--- config.mk ---
export PLATFORM = ihp-sg13g2
export DESIGN_NAME = sddr_port_arbiter_flat
export DESIGN_NICKNAME = d
export VERILOG_FILES = /design/src/rtl/sddr_port_arbiter_if.sv /design/src/rtl/sddr_port_arbiter.sv /design/src/flat_wrapper.sv
export SDC_FILE = /design/constraint.sdc
export NUM_CORES = 1
export LEC_CHECK = 0
export BUFFER_PORTS_ARGS = -buffer_cell sg13g2_buf_2
export CAP_MARGIN = 20
export CORE_MARGIN = 30
export CORE_UTILIZATION = 47
export CTS_CLUSTER_SIZE = 6
export DETAILED_ROUTE_END_ITERATION = 7
export HOLD_SLACK_MARGIN = 0.15
export PLACE_DENSITY = 0.81
export SLEW_MARGIN = 15
export SYNTH_ARGS = -nofsm -noshare
export SYNTH_HDL_FRONTEND = slang
export SYNTH_SLANG_ARGS = --single-unit
--- constraint.sdc ---
create_clock -name cpu_clock_i -period 1.8 [get_ports cpu_clock_i]
set_clock_uncertainty 0.2 [all_clocks]
set_input_delay 0.18 -clock cpu_clock_i [delete_from_list [all_inputs] [get_ports cpu_clock_i]]
set_output_delay 0.18 -clock cpu_clock_i [all_outputs]
set_load 0.03 [all_outputs]
--- src/rtl/sddr_port_arbiter_if.sv ---
// sddr_port_arbiter_if: requester and controller handshake bundle for the port arbiter
interface sddr_port_arbiter_if #(
    parameter int NUM_PORTS       = 2,
    parameter int ADDRESS_BITS    = 27,
    parameter int CMD_DATA_BITS   = 128,
    parameter int MAX_OUTSTANDING = 4
);
    logic [NUM_PORTS-1:0]               req_valid_i;
    logic [NUM_PORTS*ADDRESS_BITS-1:0]  req_address_i;
    logic [NUM_PORTS-1:0]               req_write_i;
    logic [NUM_PORTS*CMD_DATA_BITS-1:0] req_data_i;
    logic [NUM_PORTS-1:0]               req_ack_o;
    logic [NUM_PORTS-1:0]               rsp_ready_o;
    logic [CMD_DATA_BITS-1:0]           rsp_data_o;
    logic                               data_cmd_valid_o;
    logic [ADDRESS_BITS-1:0]            data_cmd_address_o;
    logic                               data_cmd_write_o;
    logic [CMD_DATA_BITS-1:0]           data_cmd_data_o;
    logic                               data_cmd_ack_i;
    logic                               data_rsp_ready_i;
    logic [CMD_DATA_BITS-1:0]           data_rsp_data_i;
    logic                               rsp_error_o;
    logic [$clog2(MAX_OUTSTANDING):0]   outstanding_o;

    modport slave (
        input  req_valid_i, req_address_i, req_write_i, req_data_i,
        input  data_cmd_ack_i, data_rsp_ready_i, data_rsp_data_i,
        output req_ack_o, rsp_ready_o, rsp_data_o,
        output data_cmd_valid_o, data_cmd_address_o, data_cmd_write_o, data_cmd_data_o,
        output rsp_error_o, outstanding_o
    );

    modport master (
        output req_valid_i, req_address_i, req_write_i, req_data_i,
        output data_cmd_ack_i, data_rsp_ready_i, data_rsp_data_i,
        input  req_ack_o, rsp_ready_o, rsp_data_o,
        input  data_cmd_valid_o, data_cmd_address_o, data_cmd_write_o, data_cmd_data_o,
        input  rsp_error_o, outstanding_o
    );
endinterface

--- src/rtl/sddr_port_arbiter.sv ---
// sddr_port_arbiter: round-robin arbiter funnelling N requesters into one controller command port with in-order read return
module sddr_port_arbiter #(
    parameter int NUM_PORTS       = 2,
    parameter int ADDRESS_BITS    = 27,
    parameter int CMD_DATA_BITS   = 128,
    parameter int MAX_OUTSTANDING = 4
) (
    input logic cpu_clock_i,
    input logic reset_n_i,
    sddr_port_arbiter_if.slave bus
);
    localparam int IW = $clog2(NUM_PORTS);
    localparam int PW = $clog2(MAX_OUTSTANDING);
    localparam int OW = PW + 1;
    localparam logic [OW-1:0] MAX_CNT = OW'(MAX_OUTSTANDING);

    typedef enum logic {ARB, ISSUE} state_t;

    state_t                   state_q;
    logic [IW-1:0]            last_grant_q;
    logic [IW-1:0]            cmd_id_q;
    logic [ADDRESS_BITS-1:0]  cmd_address_q;
    logic                     cmd_write_q;
    logic [CMD_DATA_BITS-1:0] cmd_data_q;
    logic [IW-1:0]            fifo_q [MAX_OUTSTANDING];
    logic [PW-1:0]            wr_ptr_q;
    logic [PW-1:0]            rd_ptr_q;
    logic [OW-1:0]            count_q;
    logic [OW-1:0]            count_d;
    logic [NUM_PORTS-1:0]     rsp_ready_q;
    logic [CMD_DATA_BITS-1:0] rsp_data_q;
    logic                     rsp_error_q;
    logic [IW-1:0]            winner;
    logic                     found;
    logic                     grant;
    logic                     push;
    logic                     pop;

    // Round-robin search starting just above the last granted port
    always_comb begin
        winner = last_grant_q;
        found  = 1'b0;
        for (int k = 1; k <= NUM_PORTS; k++) begin
            if (!found && bus.req_valid_i[IW'((int'(last_grant_q) + k) % NUM_PORTS)]) begin
                winner = IW'((int'(last_grant_q) + k) % NUM_PORTS);
                found  = 1'b1;
            end
        end
    end

    // Acks are gated by reset so nothing is offered while the block is held in reset
    assign grant   = reset_n_i && state_q == ARB && count_q < MAX_CNT && found;
    assign push    = state_q == ISSUE && bus.data_cmd_ack_i && !cmd_write_q;
    assign pop     = bus.data_rsp_ready_i && count_q != '0;
    assign count_d = count_q + OW'(push) - OW'(pop);

    assign bus.req_ack_o          = grant ? NUM_PORTS'(1) << winner : '0;
    assign bus.data_cmd_valid_o   = state_q == ISSUE;
    assign bus.data_cmd_address_o = cmd_address_q;
    assign bus.data_cmd_write_o   = cmd_write_q;
    assign bus.data_cmd_data_o    = cmd_data_q;
    assign bus.rsp_ready_o        = rsp_ready_q;
    assign bus.rsp_data_o         = rsp_data_q;
    assign bus.rsp_error_o        = rsp_error_q;
    assign bus.outstanding_o      = count_q;

    // Arbitration FSM: capture the winner into the command register, hold it until the controller takes it
    always_ff @(posedge cpu_clock_i or negedge reset_n_i) begin
        if (!reset_n_i) begin
            state_q       <= ARB;
            last_grant_q  <= IW'(NUM_PORTS - 1);
            cmd_id_q      <= '0;
            cmd_address_q <= '0;
            cmd_write_q   <= 1'b0;
            cmd_data_q    <= '0;
        end else if (state_q == ARB) begin
            if (grant) begin
                state_q       <= ISSUE;
                last_grant_q  <= winner;
                cmd_id_q      <= winner;
                cmd_address_q <= bus.req_address_i[winner*ADDRESS_BITS +: ADDRESS_BITS];
                cmd_write_q   <= bus.req_write_i[winner];
                cmd_data_q    <= bus.req_data_i[winner*CMD_DATA_BITS +: CMD_DATA_BITS];
            end
        end else if (bus.data_cmd_ack_i) begin
            state_q <= ARB;
        end
    end

    // ID FIFO remembering which port owns each read still in flight
    always_ff @(posedge cpu_clock_i or negedge reset_n_i) begin
        if (!reset_n_i) begin
            wr_ptr_q <= '0;
            rd_ptr_q <= '0;
            count_q  <= '0;
            for (int i = 0; i < MAX_OUTSTANDING; i++) fifo_q[i] <= '0;
        end else begin
            if (push) begin
                fifo_q[wr_ptr_q] <= cmd_id_q;
                wr_ptr_q         <= wr_ptr_q + 1'b1;
            end
            if (pop) rd_ptr_q <= rd_ptr_q + 1'b1;
            count_q <= count_d;
        end
    end

    // Route each returning read to the port at the FIFO head; flag responses nobody asked for
    always_ff @(posedge cpu_clock_i or negedge reset_n_i) begin
        if (!reset_n_i) begin
            rsp_ready_q <= '0;
            rsp_data_q  <= '0;
            rsp_error_q <= 1'b0;
        end else begin
            rsp_ready_q <= pop ? NUM_PORTS'(1) << fifo_q[rd_ptr_q] : '0;
            if (pop) rsp_data_q <= bus.data_rsp_data_i;
            if (bus.data_rsp_ready_i && count_q == '0) rsp_error_q <= 1'b1;
        end
    end
endmodule

--- src/flat_wrapper.sv ---
// flat-port wrapper written by rule: the top's interface ports become plain ports
module sddr_port_arbiter_flat 
#(
    parameter int NUM_PORTS       = 2,
    parameter int ADDRESS_BITS    = 27,
    parameter int CMD_DATA_BITS   = 128,
    parameter int MAX_OUTSTANDING = 4
)
  (cpu_clock_i, reset_n_i, bus_req_valid_i, bus_req_address_i, bus_req_write_i, bus_req_data_i, bus_data_cmd_ack_i, bus_data_rsp_ready_i, bus_data_rsp_data_i, bus_req_ack_o, bus_rsp_ready_o, bus_rsp_data_o, bus_data_cmd_valid_o, bus_data_cmd_address_o, bus_data_cmd_write_o, bus_data_cmd_data_o, bus_rsp_error_o, bus_outstanding_o);
  sddr_port_arbiter_if #(.NUM_PORTS(NUM_PORTS), .ADDRESS_BITS(ADDRESS_BITS), .CMD_DATA_BITS(CMD_DATA_BITS), .MAX_OUTSTANDING(MAX_OUTSTANDING)) bus_i ();
  input logic cpu_clock_i;
  input logic reset_n_i;
  input wire logic [$bits(bus_i.req_valid_i)-1:0] bus_req_valid_i;
  input wire logic [$bits(bus_i.req_address_i)-1:0] bus_req_address_i;
  input wire logic [$bits(bus_i.req_write_i)-1:0] bus_req_write_i;
  input wire logic [$bits(bus_i.req_data_i)-1:0] bus_req_data_i;
  input wire logic [$bits(bus_i.data_cmd_ack_i)-1:0] bus_data_cmd_ack_i;
  input wire logic [$bits(bus_i.data_rsp_ready_i)-1:0] bus_data_rsp_ready_i;
  input wire logic [$bits(bus_i.data_rsp_data_i)-1:0] bus_data_rsp_data_i;
  output wire logic [$bits(bus_i.req_ack_o)-1:0] bus_req_ack_o;
  output wire logic [$bits(bus_i.rsp_ready_o)-1:0] bus_rsp_ready_o;
  output wire logic [$bits(bus_i.rsp_data_o)-1:0] bus_rsp_data_o;
  output wire logic [$bits(bus_i.data_cmd_valid_o)-1:0] bus_data_cmd_valid_o;
  output wire logic [$bits(bus_i.data_cmd_address_o)-1:0] bus_data_cmd_address_o;
  output wire logic [$bits(bus_i.data_cmd_write_o)-1:0] bus_data_cmd_write_o;
  output wire logic [$bits(bus_i.data_cmd_data_o)-1:0] bus_data_cmd_data_o;
  output wire logic [$bits(bus_i.rsp_error_o)-1:0] bus_rsp_error_o;
  output wire logic [$bits(bus_i.outstanding_o)-1:0] bus_outstanding_o;
  assign bus_i.req_valid_i = bus_req_valid_i;
  assign bus_i.req_address_i = bus_req_address_i;
  assign bus_i.req_write_i = bus_req_write_i;
  assign bus_i.req_data_i = bus_req_data_i;
  assign bus_i.data_cmd_ack_i = bus_data_cmd_ack_i;
  assign bus_i.data_rsp_ready_i = bus_data_rsp_ready_i;
  assign bus_i.data_rsp_data_i = bus_data_rsp_data_i;
  assign bus_req_ack_o = bus_i.req_ack_o;
  assign bus_rsp_ready_o = bus_i.rsp_ready_o;
  assign bus_rsp_data_o = bus_i.rsp_data_o;
  assign bus_data_cmd_valid_o = bus_i.data_cmd_valid_o;
  assign bus_data_cmd_address_o = bus_i.data_cmd_address_o;
  assign bus_data_cmd_write_o = bus_i.data_cmd_write_o;
  assign bus_data_cmd_data_o = bus_i.data_cmd_data_o;
  assign bus_rsp_error_o = bus_i.rsp_error_o;
  assign bus_outstanding_o = bus_i.outstanding_o;
  sddr_port_arbiter #(.NUM_PORTS(NUM_PORTS), .ADDRESS_BITS(ADDRESS_BITS), .CMD_DATA_BITS(CMD_DATA_BITS), .MAX_OUTSTANDING(MAX_OUTSTANDING)) u_core (.cpu_clock_i(cpu_clock_i), .reset_n_i(reset_n_i), .bus(bus_i));
endmodule
# Word-level counts from Yosys, hierarchy flattened
# Cells that the tools add are included.
# Widths: inputs -> output; s select.
# op_classes
n_reduce_logical,14
order_cmp,7
addsub,6
mul,1
n_bitwise,3
muxes,21
shifts,4
# op_table
op,n
$shiftx 256x9->128,1
$shiftx 54x7->27,1
$mux 1,16
$logic_and 1x1->1,9
$ge 3x3->1 const B,2
$lt 1x3->1 const B,2
$mul 1x5->6 const B,1
$not 2->3,2
$add 2x1->2 const B,2
$bwmux 4,1
$mux 2,2
$shl 1x1->2 const A,2
$add 3x1->3,1
$logic_not 3->1,1
$lt 3x1->1 const B,1
$lt 3x3->1 const B,1
$reduce_bool 3->1,1
$sub 3x1->3,1
$add 1x1->1 const B,2
$bmux 1 s2,1
$demux 1 s2,1
$logic_not 1->1,2
$lt 1x2->1 const B,1
$reduce_and 2->1,1
$not 1->1,1
# totals
inputBits,446
output_inout_bits,293
regBits,301
word_cells,72

# Longest topological paths before layout
# Gate-level depths: netlist of run 1.
# logic_depth
depth_word,11
mapped_depth,7

# Least setup slack after synthesis of run 1
# OpenSTA, ideal clock, no wires.
# synth_path
path_type,register to output
from,"register u_core.count_q[2], in the netlist u_core.bus.outstanding_o[2]"
to,output port bus_req_ack_o[0]
arrival_ns,1.020
path_stages_with_launch,6
n_path_buf,3
t_required_ns,1.420
slack_ns,0.400
path_cell_list,dfrbpq_1 buf_16 nor4_2 buf_2 buf_2 nor2b_1
# synth_via
elab_chain_cells,4
# synth_rtl
item,line,rtl
from (decl),sddr_port_arbiter.sv:28,logic [OW-1:0] count_q;
from (signal assigned),sddr_port_arbiter.sv:103,count_q <= count_d;
$lt 3x3->1,sddr_port_arbiter.sv:52,assign grant = reset_n_i && state_q == ARB && count_q < MAX_CNT && found;
$logic_and 1x1->1 (2 in a row),sddr_port_arbiter.sv:52,
$mux 2,sddr_port_arbiter.sv:57,assign bus.req_ack_o = grant ? NUM_PORTS'(1) << winner : '0;
to (decl),flat_wrapper.sv:20,output wire logic [$bits(bus_i.req_ack_o)-1:0] bus_req_ack_o;
# Every way passes these cells.

# Worst setup path in the final report of run 1
# layout_path
from,register u_core.last_grant_q
to,"register u_core.cmd_data_q[30], in the netlist u_core.bus.data_cmd_data_o[30]"
# layout_via
elab_chain_cells,4
word_cells_on_any_way,5
cone_classes,add/sub: 2; shift: 1; mux: 2
# layout_rtl
item,line,rtl
from (decl),sddr_port_arbiter.sv:20,logic [IW-1:0] last_grant_q;
from (signal assigned),sddr_port_arbiter.sv:71,last_grant_q <= IW'(NUM_PORTS - 1);
from (signal assigned),sddr_port_arbiter.sv:79,last_grant_q <= winner;
$add 1x1->1,sddr_port_arbiter.sv:45,winner = IW'((int'(last_grant_q) + k) % NUM_PORTS);
$mux 1,sddr_port_arbiter.sv:44,if (!found && bus.req_valid_i[IW'((int'(last_grant_q) + k) % NUM_PORTS)]) begin
$mux 1 *,sddr_port_arbiter.sv:44,
$shiftx 256x9->128 *,sddr_port_arbiter.sv:83,cmd_data_q <= bus.req_data_i[winner*CMD_DATA_BITS +: CMD_DATA_BITS];
to (signal assigned),sddr_port_arbiter.sv:83,
to (decl),sddr_port_arbiter.sv:24,logic [CMD_DATA_BITS-1:0] cmd_data_q;
# Every way passes the cells marked *; elsewhere a longest branch is shown, timed or not.
# A chain may end at the register's enable or synchronous reset.

==> results.ini, run 1 <==
[outcome]
violations = negative setup slack
status = finished, violations left

[clock_network]
clockBufferDepth = 3
cts_tree = done
cts_buffers = 60
clock_sinks = 301
clk_pin_slew_ns = 0.02
cts_max_level = 3
clk_latency_ns = 0.33
cts_root_buf = buf_8

[worst_setup_path]
crit_required_ns = 1.76
r2r_setup_slack_ns = -0.08
reg2reg_to = u_core.bus.data_cmd_data_o[30]
worstSetupPathType = reg2reg
critPathMaxFanout = 8
endpoint_kind = flop
start_kind = flop
cp.arrival_ns = 1.84
r2r_cells = 7
reg2reg_from = u_core.last_grant_q

[timing]
worstMarginPinSlew_ns = 0.307
fin_crit_sh_pct = 104
finalWorstPathRequiredPeriod_ns = 1.88
max_freq_mhz = 533
worst_slack_ns = -0.0776
drv_slew = 0
hold_viol = 0
setup_viol = 3
drv_fanout = 0
relSlewSlack_pct = 87.8

[die]
rows = 60
taps = 0
core_area_um2 = 51500
ios = 739
die_height_um = 287
start_util_pct = 47.2
dieArea_um2 = 82600
die_w_um = 287

[place]
port_buffers = 737
globalplace.congestion = 0.671
dpl-instance-area_um2 = 31400
hpwl_um = 67400

[synth]
synth_most_common_cell = a21oi_1
synth_seq_area_share_pct = 60.7
synth_area_leaders = dfrbpq_1, a21oi_1, mux2_1
synth_cell_type_count = 27
synth_warnings = 1
synth.net_count = 1635
synthesis.area_um2 = 24300
ys_ff_latch = 301
synth_flop_cell = dfrbpq_1
syn_inst = 1189
synth.avg_cell_area_um2 = 20.4
yosysTopAreaCell = dfrbpq_1
synth_top_area_share_pct = 60.7
synth_common_cells = a21oi_1, dfrbpq_1, nor2_1

[global_route]
grt_pass1_vias = 16100
grt_start_max_net_pins = 9
grt_pass1_wl_um = 150000
antenna_found_initial = 1
grtUsagemetal2_pct = 43.4
grt_most_used_layer = Metal2
grtUsageTotal_pct = 16.7
use_metal4_pct = 2.91
use_metal3_pct = 23.1
grt.overflow.total = 0

[power_and_ir_drop]
vdd_ir_drop_max_uv = 17600
leakage_uw = 1.11
cellPowerDensity_nw_per_um2 = 851

[cells_and_area]
num-fill-cells = 1320
final_nets = 3115
design_area_um2 = 43300
ff_latch_area_um2 = 14800
multi_input_area_um2 = 8220
drive_above_1_share_pct = 31.6
syn_to_final_growth_pct = 78.1
fin_util_pct = 84.0
antenna_cells = 0

[min_path]
hp-start = u_core.bus.data_cmd_data_o[41]
hold_depth = 2
min_path_type = reg2reg
min_to = u_core.bus.data_cmd_data_o[41]

[route]
antenna_left = 0
viasPerCell = 6.90
dr.pass1.iters = 5
drt_iter0_drc = 2209
vias = 18400
wl_um = 128000
drc_errors = 0
routedWlPerCell_um = 47.8

[run]
cap_violations = 0

[worst max-delay path by stage]
stage,start,end,slack [ns],depth (start not counted)
6_report,u_core.last_grant_q,u_core.bus.data_cmd_data_o[30],-0.08,7
5_1_grt,u_core.last_grant_q,u_core.bus.data_cmd_data_o[30],-0.1,7
4_1_cts,u_core.last_grant_q,u_core.bus.data_cmd_address_o[4],0.03,6
3_5_place_dp,reset_n_i,u_core.bus.data_cmd_data_o[108],0.17,9
3_3_place_gp,u_core.last_grant_q,u_core.bus.data_cmd_address_o[17],0.23,6
2_1_floorplan,u_core.bus.outstanding_o[2],bus_req_ack_o[0],0.40,5
[timing repair]
action                                  4_1_cts  5_1_grt
pin swaps                                     0        1
hold buffers                                424      128
resized for setup                             1        3
setup buffers                                 0        7
endpoints found under the setup margin        1       51
hold endpoints to repair                    313      107
[registers in the layout (all words and copies together) (netlist names)]
register,cells
u_core.bus.outstanding_o,3
u_core.bus.rsp_error_o,1
u_core.bus.rsp_ready_o,2
u_core.bus.rsp_data_o,128
u_core.rd_ptr_q,2
u_core.wr_ptr_q,2
u_core.bus.data_cmd_valid_o,1
u_core.fifo_q,4
u_core.last_grant_q,1
u_core.cmd_id_q,1
u_core.bus.data_cmd_address_o,27
u_core.bus.data_cmd_data_o,128
u_core.bus.data_cmd_write_o,1
[metrics by stage]
step                      std cells  setup WS [ns]  hold slack [ns]  setup TNS (ns)  power [uW]
after floorplan                1189          0.400           0.0634               0       20000
after global placement         2049          0.229           0.0746               0       23800
after detailed placement       2049          0.171           0.0788               0       24100
after CTS                      2540         0.0323          -0.0794               0       33300
after global routing           2674        -0.0975            0.141          -0.395       37600
final                          2674        -0.0776            0.111          -0.132       36800
[final cells by class]
type,count,area share [%]
Clock buffer,65,6.36
Clock inverter,2,0.0378
Inverter,5,0.0629
Multi-Input combinational cell,796,19.0
Sequential cell,301,34.1
Timing Repair Buffer,1505,40.4
[where the power goes]
group          internal (uW)  switching [uW]
clock network           4860            2480
logic                   7010            8100
registers              12800            1520
[layout by cell type, fill, tap and decap left out, drive strengths merged, types with 3 or more instances in the layout]
cell type / n
inv: 7
buf: 1018
dfrbpq: 301
dlygate4sd3: 552
a21oi: 313
nand2b: 5
nor3: 3
nor2: 162
nand2: 3
xnor2: 3
mux2: 133
nor2b: 159
[critical path, stage by stage, from the launching register on]
cell and delay (ns):
dfrbpq_2 0.20, buf_8 0.09, buf_8 0.09, buf_1 0.13, buf_1 0.25, a21oi_1 0.15, dlygate4sd3_1 0.44, a21oi_1 0.15
[kinds of logic after synthesis]
kind of cell    after synthesis  synth area share, %
buf+inv                      92                 5.48
flops                       301                 60.7
xor+xnor                      5                0.299
compound gates              317                 11.9
mux                         134                 10.1
simple gates                340                 11.6
[routing by layer]
layer,wire [um],part of all wire (%),vias up
Metal1,-,-,7266
Metal2,60500,47,9209
Metal3,48500,38,1918
Metal4,18500,15,52
Metal5,236,0.18,-
Note: power is estimated with default switching activity, not from simulation.
==> run 2: changes to the inputs <==
==> constraint.sdc (replaced) <==
create_clock -name cpu_clock_i -period 1.8 [get_ports cpu_clock_i]
set_clock_uncertainty 0.2 [all_clocks]
set_input_delay 0.09 -clock cpu_clock_i [delete_from_list [all_inputs] [get_ports cpu_clock_i]]
set_output_delay 0.09 -clock cpu_clock_i [all_outputs]
set_load 0.03 [all_outputs]
==> run 2 against run 1 <==
The run still ends with negative setup slack unresolved. Die area did not move. Via count rose by 7.1%. First-iteration DRC count rose by 22%. Hold slack improved by 0.013 ns. Setup slack got worse by 0.062 ns. Cell count rose by 5.0%. Global-route usage rose by 0.44 points. Count of clock-buffer cells in the layout did not move. Cell area rose by 5.2%. Fmax fell by 3.2%. Highest routed layer unchanged.
==> results.ini, run 2 (same netlist as run 1, synthesis figures left out) <==
[outcome]
status = finished, violations left
violations = negative setup slack

[die]
ios = 739
die_height_um = 287
die_w_um = 287
taps = 0
dieArea_um2 = 82600
core_area_um2 = 51500
start_util_pct = 47.2
rows = 60

[worst_setup_path]
worstSetupPathType = reg2reg
critPathMaxFanout = 7
r2r_setup_slack_ns = -0.14
start_kind = flop
crit_required_ns = 1.78
endpoint_kind = flop
cp.arrival_ns = 1.92

[timing]
hold_ws_ns = 0.124
relSlewSlack_pct = 87.3
setup_viol = 20
fin_crit_sh_pct = 108
hold_viol = 0
drv_fanout = 0
max_freq_mhz = 516
worstMarginPinSlew_ns = 0.320
rsz0062_at_grt = true
drv_slew = 0
worst_slack_ns = -0.139
finalWorstPathRequiredPeriod_ns = 1.94

[cells_and_area]
layout_common_cells = buf_2, dlygate4sd3_1, a21oi_1
final_nets = 3250
design_area_um2 = 45500
final_common_cell = buf_2
drive_above_1_share_pct = 30.0
antenna_cells = 0
syn_to_final_growth_pct = 87.4
fin_util_pct = 88.4

[route]
wl_metal3_um = 52200
vias = 19700
antenna_left = 0
routedWlPerCell_um = 50.1
drt_iter0_drc = 2701
wl_metal4_um = 23900
drc_errors = 0
viasPerCell = 7.03
drt-metal2-wl_um = 64100
dr.pass1.iters = 7
wl_um = 141000

[global_route]
grt_pass1_wl_um = 152000
grt_pass1_vias = 16200
grtUsageTotal_pct = 17.2
grt_start_max_net_pins = 9
antenna_found_initial = 0
grt.overflow.total = 0

[clock_network]
cts_tree = done
cts_root_buf = buf_8
cts_buffers = 60
cts_max_level = 3
clockBufferDepth = 3
clk_latency_ns = 0.34
clock_sinks = 301
clk_pin_slew_ns = 0.03

[power_and_ir_drop]
p_clk_share_pct = 20.0
swShare_pct = 33.9
p_seq_share_pct = 38.7
comb_power_share_pct = 41.3
cellPowerDensity_nw_per_um2 = 821
p_int_uw = 24700
leakage_uw = 1.04
p_sw_uw = 12700
power_uw = 37400
vdd_ir_drop_max_uv = 13700

[place]
globalplace.congestion = 0.679
hpwl_um = 68700
port_buffers = 737
dpl-instance-area_um2 = 31200
dp_worst_setup_slack_ns = 0.239

[min_path]
min_path_type = reg2reg

[run]
cap_violations = 0

run 2: cell type report:
class	count	area, um2
clock buffers	65	2750
multi-input cells	796	8220
flip-flops and latches	301	14700
repair buffers	1640	19800
fillers	1086	5980
inverters	5	27.2
clock inverters	2	16.3
run 2: per-stage QoR:
| stage | TNS [ns] | std cells |
|---|---|---|
| 5_1_grt | -2.35 | 2809 |
| 3_5_place_dp | 0 | 2037 |
| 6_report | -0.712 | 2809 |
| 3_3_place_gp | 0 | 2037 |
| 4_1_cts | 0 | 2527 |
| 2_1_floorplan | 0 | 1189 |
run 2: path summary, 6_finish.rpt:
check,cells after the start,startpoint,endpoint
max in group asynchronous,6,reset_n_i,u_core.bus.rsp_data_o[15]
worst max-delay path,8,u_core.last_grant_q,u_core.bus.data_cmd_address_o[22]
worst min register to register,2,u_core.bus.data_cmd_data_o[119],u_core.bus.data_cmd_data_o[119]
worst min-delay path,2,u_core.bus.data_cmd_data_o[119],u_core.bus.data_cmd_data_o[119]
worst max register to register,8,u_core.last_grant_q,u_core.bus.data_cmd_address_o[22]
min in group asynchronous,3,reset_n_i,u_core.bus.data_cmd_data_o[37]
run 2: repair_timing:
item                                    CTS  global route
endpoints found under the hold margin   333           177
hold buffers                            423           278
gates resized for setup                   0            27
setup buffers                             0             7
endpoints found under the setup margin    0            49
run 2: worst max-delay path: stages (launching register included):
cell and delay [ns]:
dfrbpq_1 0.22, buf_8 0.12, buf_2 0.14, buf_2 0.16, buf_2 0.17, nor2b_1 0.10
a21oi_1 0.15, dlygate4sd3_1 0.42, a21oi_1 0.10
run 2: power by group through the flow:
stage	clock [uW]	sequential [uW]	combinational (uW)
final	7480	14400	15400
after global routing	7630	14600	15900
after CTS	7050	13900	11700
after detailed placement	0	13900	10100
after global placement	0	13800	9890
after floorplan	0	16200	3830
run 2: routing by layer:
metal   part of all wire (%)  global-route usage, %
Metal4                    17                   3.74
Metal5                  0.47                  0.168
Metal2                    46                   45.0
Metal3                    37                   22.6
==> run 3: changes to the inputs <==
- CELL_PAD_IN_SITES_DETAIL_PLACEMENT: not set -> 1
- CELL_PAD_IN_SITES_GLOBAL_PLACEMENT: not set -> 2
- CORE_ASPECT_RATIO: not set -> 2
- CORE_UTILIZATION: 47 -> 30
- RECOVER_POWER: not set -> 25
==> run 3 against run 2 <==
The flow still finishes with violations (negative setup slack). Clock power increased by 4.9%. Count of clock-buffer cells in the layout stayed put. Power grew 0.77%. Fmax rose by 6.1%. Register-to-register slack better by 0.11 ns. Cell count increased by 0.71%. Die area rose by 46%. Via count decreased by 13%.
==> results.ini, run 3 (same netlist as run 1, synthesis figures left out) <==
[timing]
drv_fanout = 0
drv_slew = 0
worst_slack_ns = -0.0272
relSlewSlack_pct = 87.6
max_freq_mhz = 547
finalWorstPathRequiredPeriod_ns = 1.83
hold_viol = 0
fin_crit_sh_pct = 102
worstMarginPinSlew_ns = 0.311
setup_viol = 5

[route]
dr.pass1.iters = 5
viasPerCell = 6.04
wl_metal3_um = 57400
wl_metal4_um = 5930
vias = 17100
drc_errors = 0
drt-metal2-wl_um = 65700
drt_iter0_drc = 1347
routedWlPerCell_um = 45.7
antenna_left = 0
wl_um = 129000

[die]
rows = 106
start_util_pct = 30.2
die_w_um = 261
ios = 739
taps = 0
die_height_um = 462
core_area_um2 = 80400
dieArea_um2 = 121000

[power_and_ir_drop]
vdd_ir_drop_max_uv = 23300
power_uw = 37600
p_seq_share_pct = 37.7
p_clk_share_pct = 20.9
leakage_uw = 2.37
p_int_uw = 25700
comb_power_share_pct = 41.5
swShare_pct = 31.7
p_sw_uw = 11900
cellPowerDensity_nw_per_um2 = 819

[worst_setup_path]
r2r_cells = 7
critPathMaxFanout = 8
cp.arrival_ns = 1.78
endpoint_kind = flop
start_kind = flop
worstSetupPathType = reg2reg
crit_required_ns = 1.75

[global_route]
grt_pass1_vias = 15700
grtUsageTotal_pct = 11.3
antenna_found_initial = 2
grt_pass1_wl_um = 148000
grt.overflow.total = 0
grt_start_max_net_pins = 9

[run]
cap_violations = 0

[cells_and_area]
drive_above_1_share_pct = 26.6
syn_to_final_growth_pct = 89.1
final_cells = 2829
final_common_cell = dlygate4sd3_1
layout_common_cells = dlygate4sd3_1, buf_2, a21oi_1
final_nets = 3269
num-fill-cells = 5039

[place]
globalplace.congestion = 0.658
hpwl_um = 74600
port_buffers = 737
dp.cells = 2035

[clock_network]
cts_tree = done
cts_buffers = 60
clock_sinks = 301
clockBufferDepth = 3
clk_latency_ns = 0.29
clk_pin_slew_ns = 0.03
cts_root_buf = buf_16
cts_max_level = 3

[min_path]
min_path_type = reg2reg
hold_depth = 2

[outcome]
status = finished, violations left
violations = negative setup slack

==> run 3: final cells by class <==
cell class | count | area, um2 | share of cell area, %
clock inverters | 2 | 16.3 | 0.0355
diodes | 1 | 5.44 | 0.0118
inverters | 5 | 27.2 | 0.0592
multi-input cells | 796 | 8220 | 17.9
repair buffers | 1659 | 20000 | 43.5
clock buffers | 65 | 2950 | 6.42
flip-flops and latches | 301 | 14800 | 32.1
==> run 3: worst max-delay path: stages (launching register included) <==
cell and delay (ns):
dfrbpq_2 0.22, or2_1 0.14, o21ai_1 0.14, buf_4 0.17, buf_2 0.12, buf_2 0.10
mux2_1 0.17, dlygate4sd3_1 0.43
==> run 3: repair_timing <==
action | CTS | global route
gates resized for setup | 0 | 28
setup buffers | 0 | 8
hold buffers | 421 | 299
hold endpoints to repair | 319 | 167
setup endpoints to repair | 0 | 49
==> run 3: through the flow <==
step / utilization [%] / instance area [um2] / setup slack, ns / TNS, ns / hold slack [ns]
floorplan: - / 24300 / 0.422 / 0 / -0.0130
global placement: 38.9 / 31300 / 0.261 / 0 / 0.0752
detailed placement: 38.9 / 31300 / 0.204 / 0 / 0.0851
CTS: 51.1 / 41100 / 0.00988 / 0 / -0.184
global route: 57.1 / 45900 / -0.0599 / -0.384 / 0.134
finish: 57.1 / 45900 / -0.0272 / -0.0797 / 0.113
==> run 3: worst paths after layout <==
check	startpoint	endpoint	slack [ns]
setup / recovery	u_core.bus.outstanding_o[2]	u_core.bus.rsp_data_o[6]	-0.03
hold / removal	u_core.bus.data_cmd_data_o[36]	u_core.bus.data_cmd_data_o[36]	0.11
setup reg to reg	u_core.bus.outstanding_o[2]	u_core.bus.rsp_data_o[6]	-0.03
hold reg to reg	u_core.bus.data_cmd_data_o[36]	u_core.bus.data_cmd_data_o[36]	0.11
max in group asynchronous	reset_n_i	u_core.bus.data_cmd_data_o[123]	0.14
min in group asynchronous	reset_n_i	u_core.bus.rsp_data_o[41]	0.30
==> run 3: routing by layer <==
layer / global-route usage (%) / part of all wire [%] / vias to the layer above
Metal5: 0 / 0.11 / -
Metal4: 0.194 / 4.6 / 10
Metal3: 19.3 / 44 / 691
Metal2: 26.6 / 51 / 8811
Metal1: - / - / 7580
==> run 3: power groups by stage <==
stage	Combinational, uW	Sequential, uW	Clock (uW)
floorplan	3830	16200	0
global placement	10200	13700	0
detailed placement	10300	13800	0
CTS	12400	13800	7620
global route	16400	14300	8080
finish	15600	14200	7850
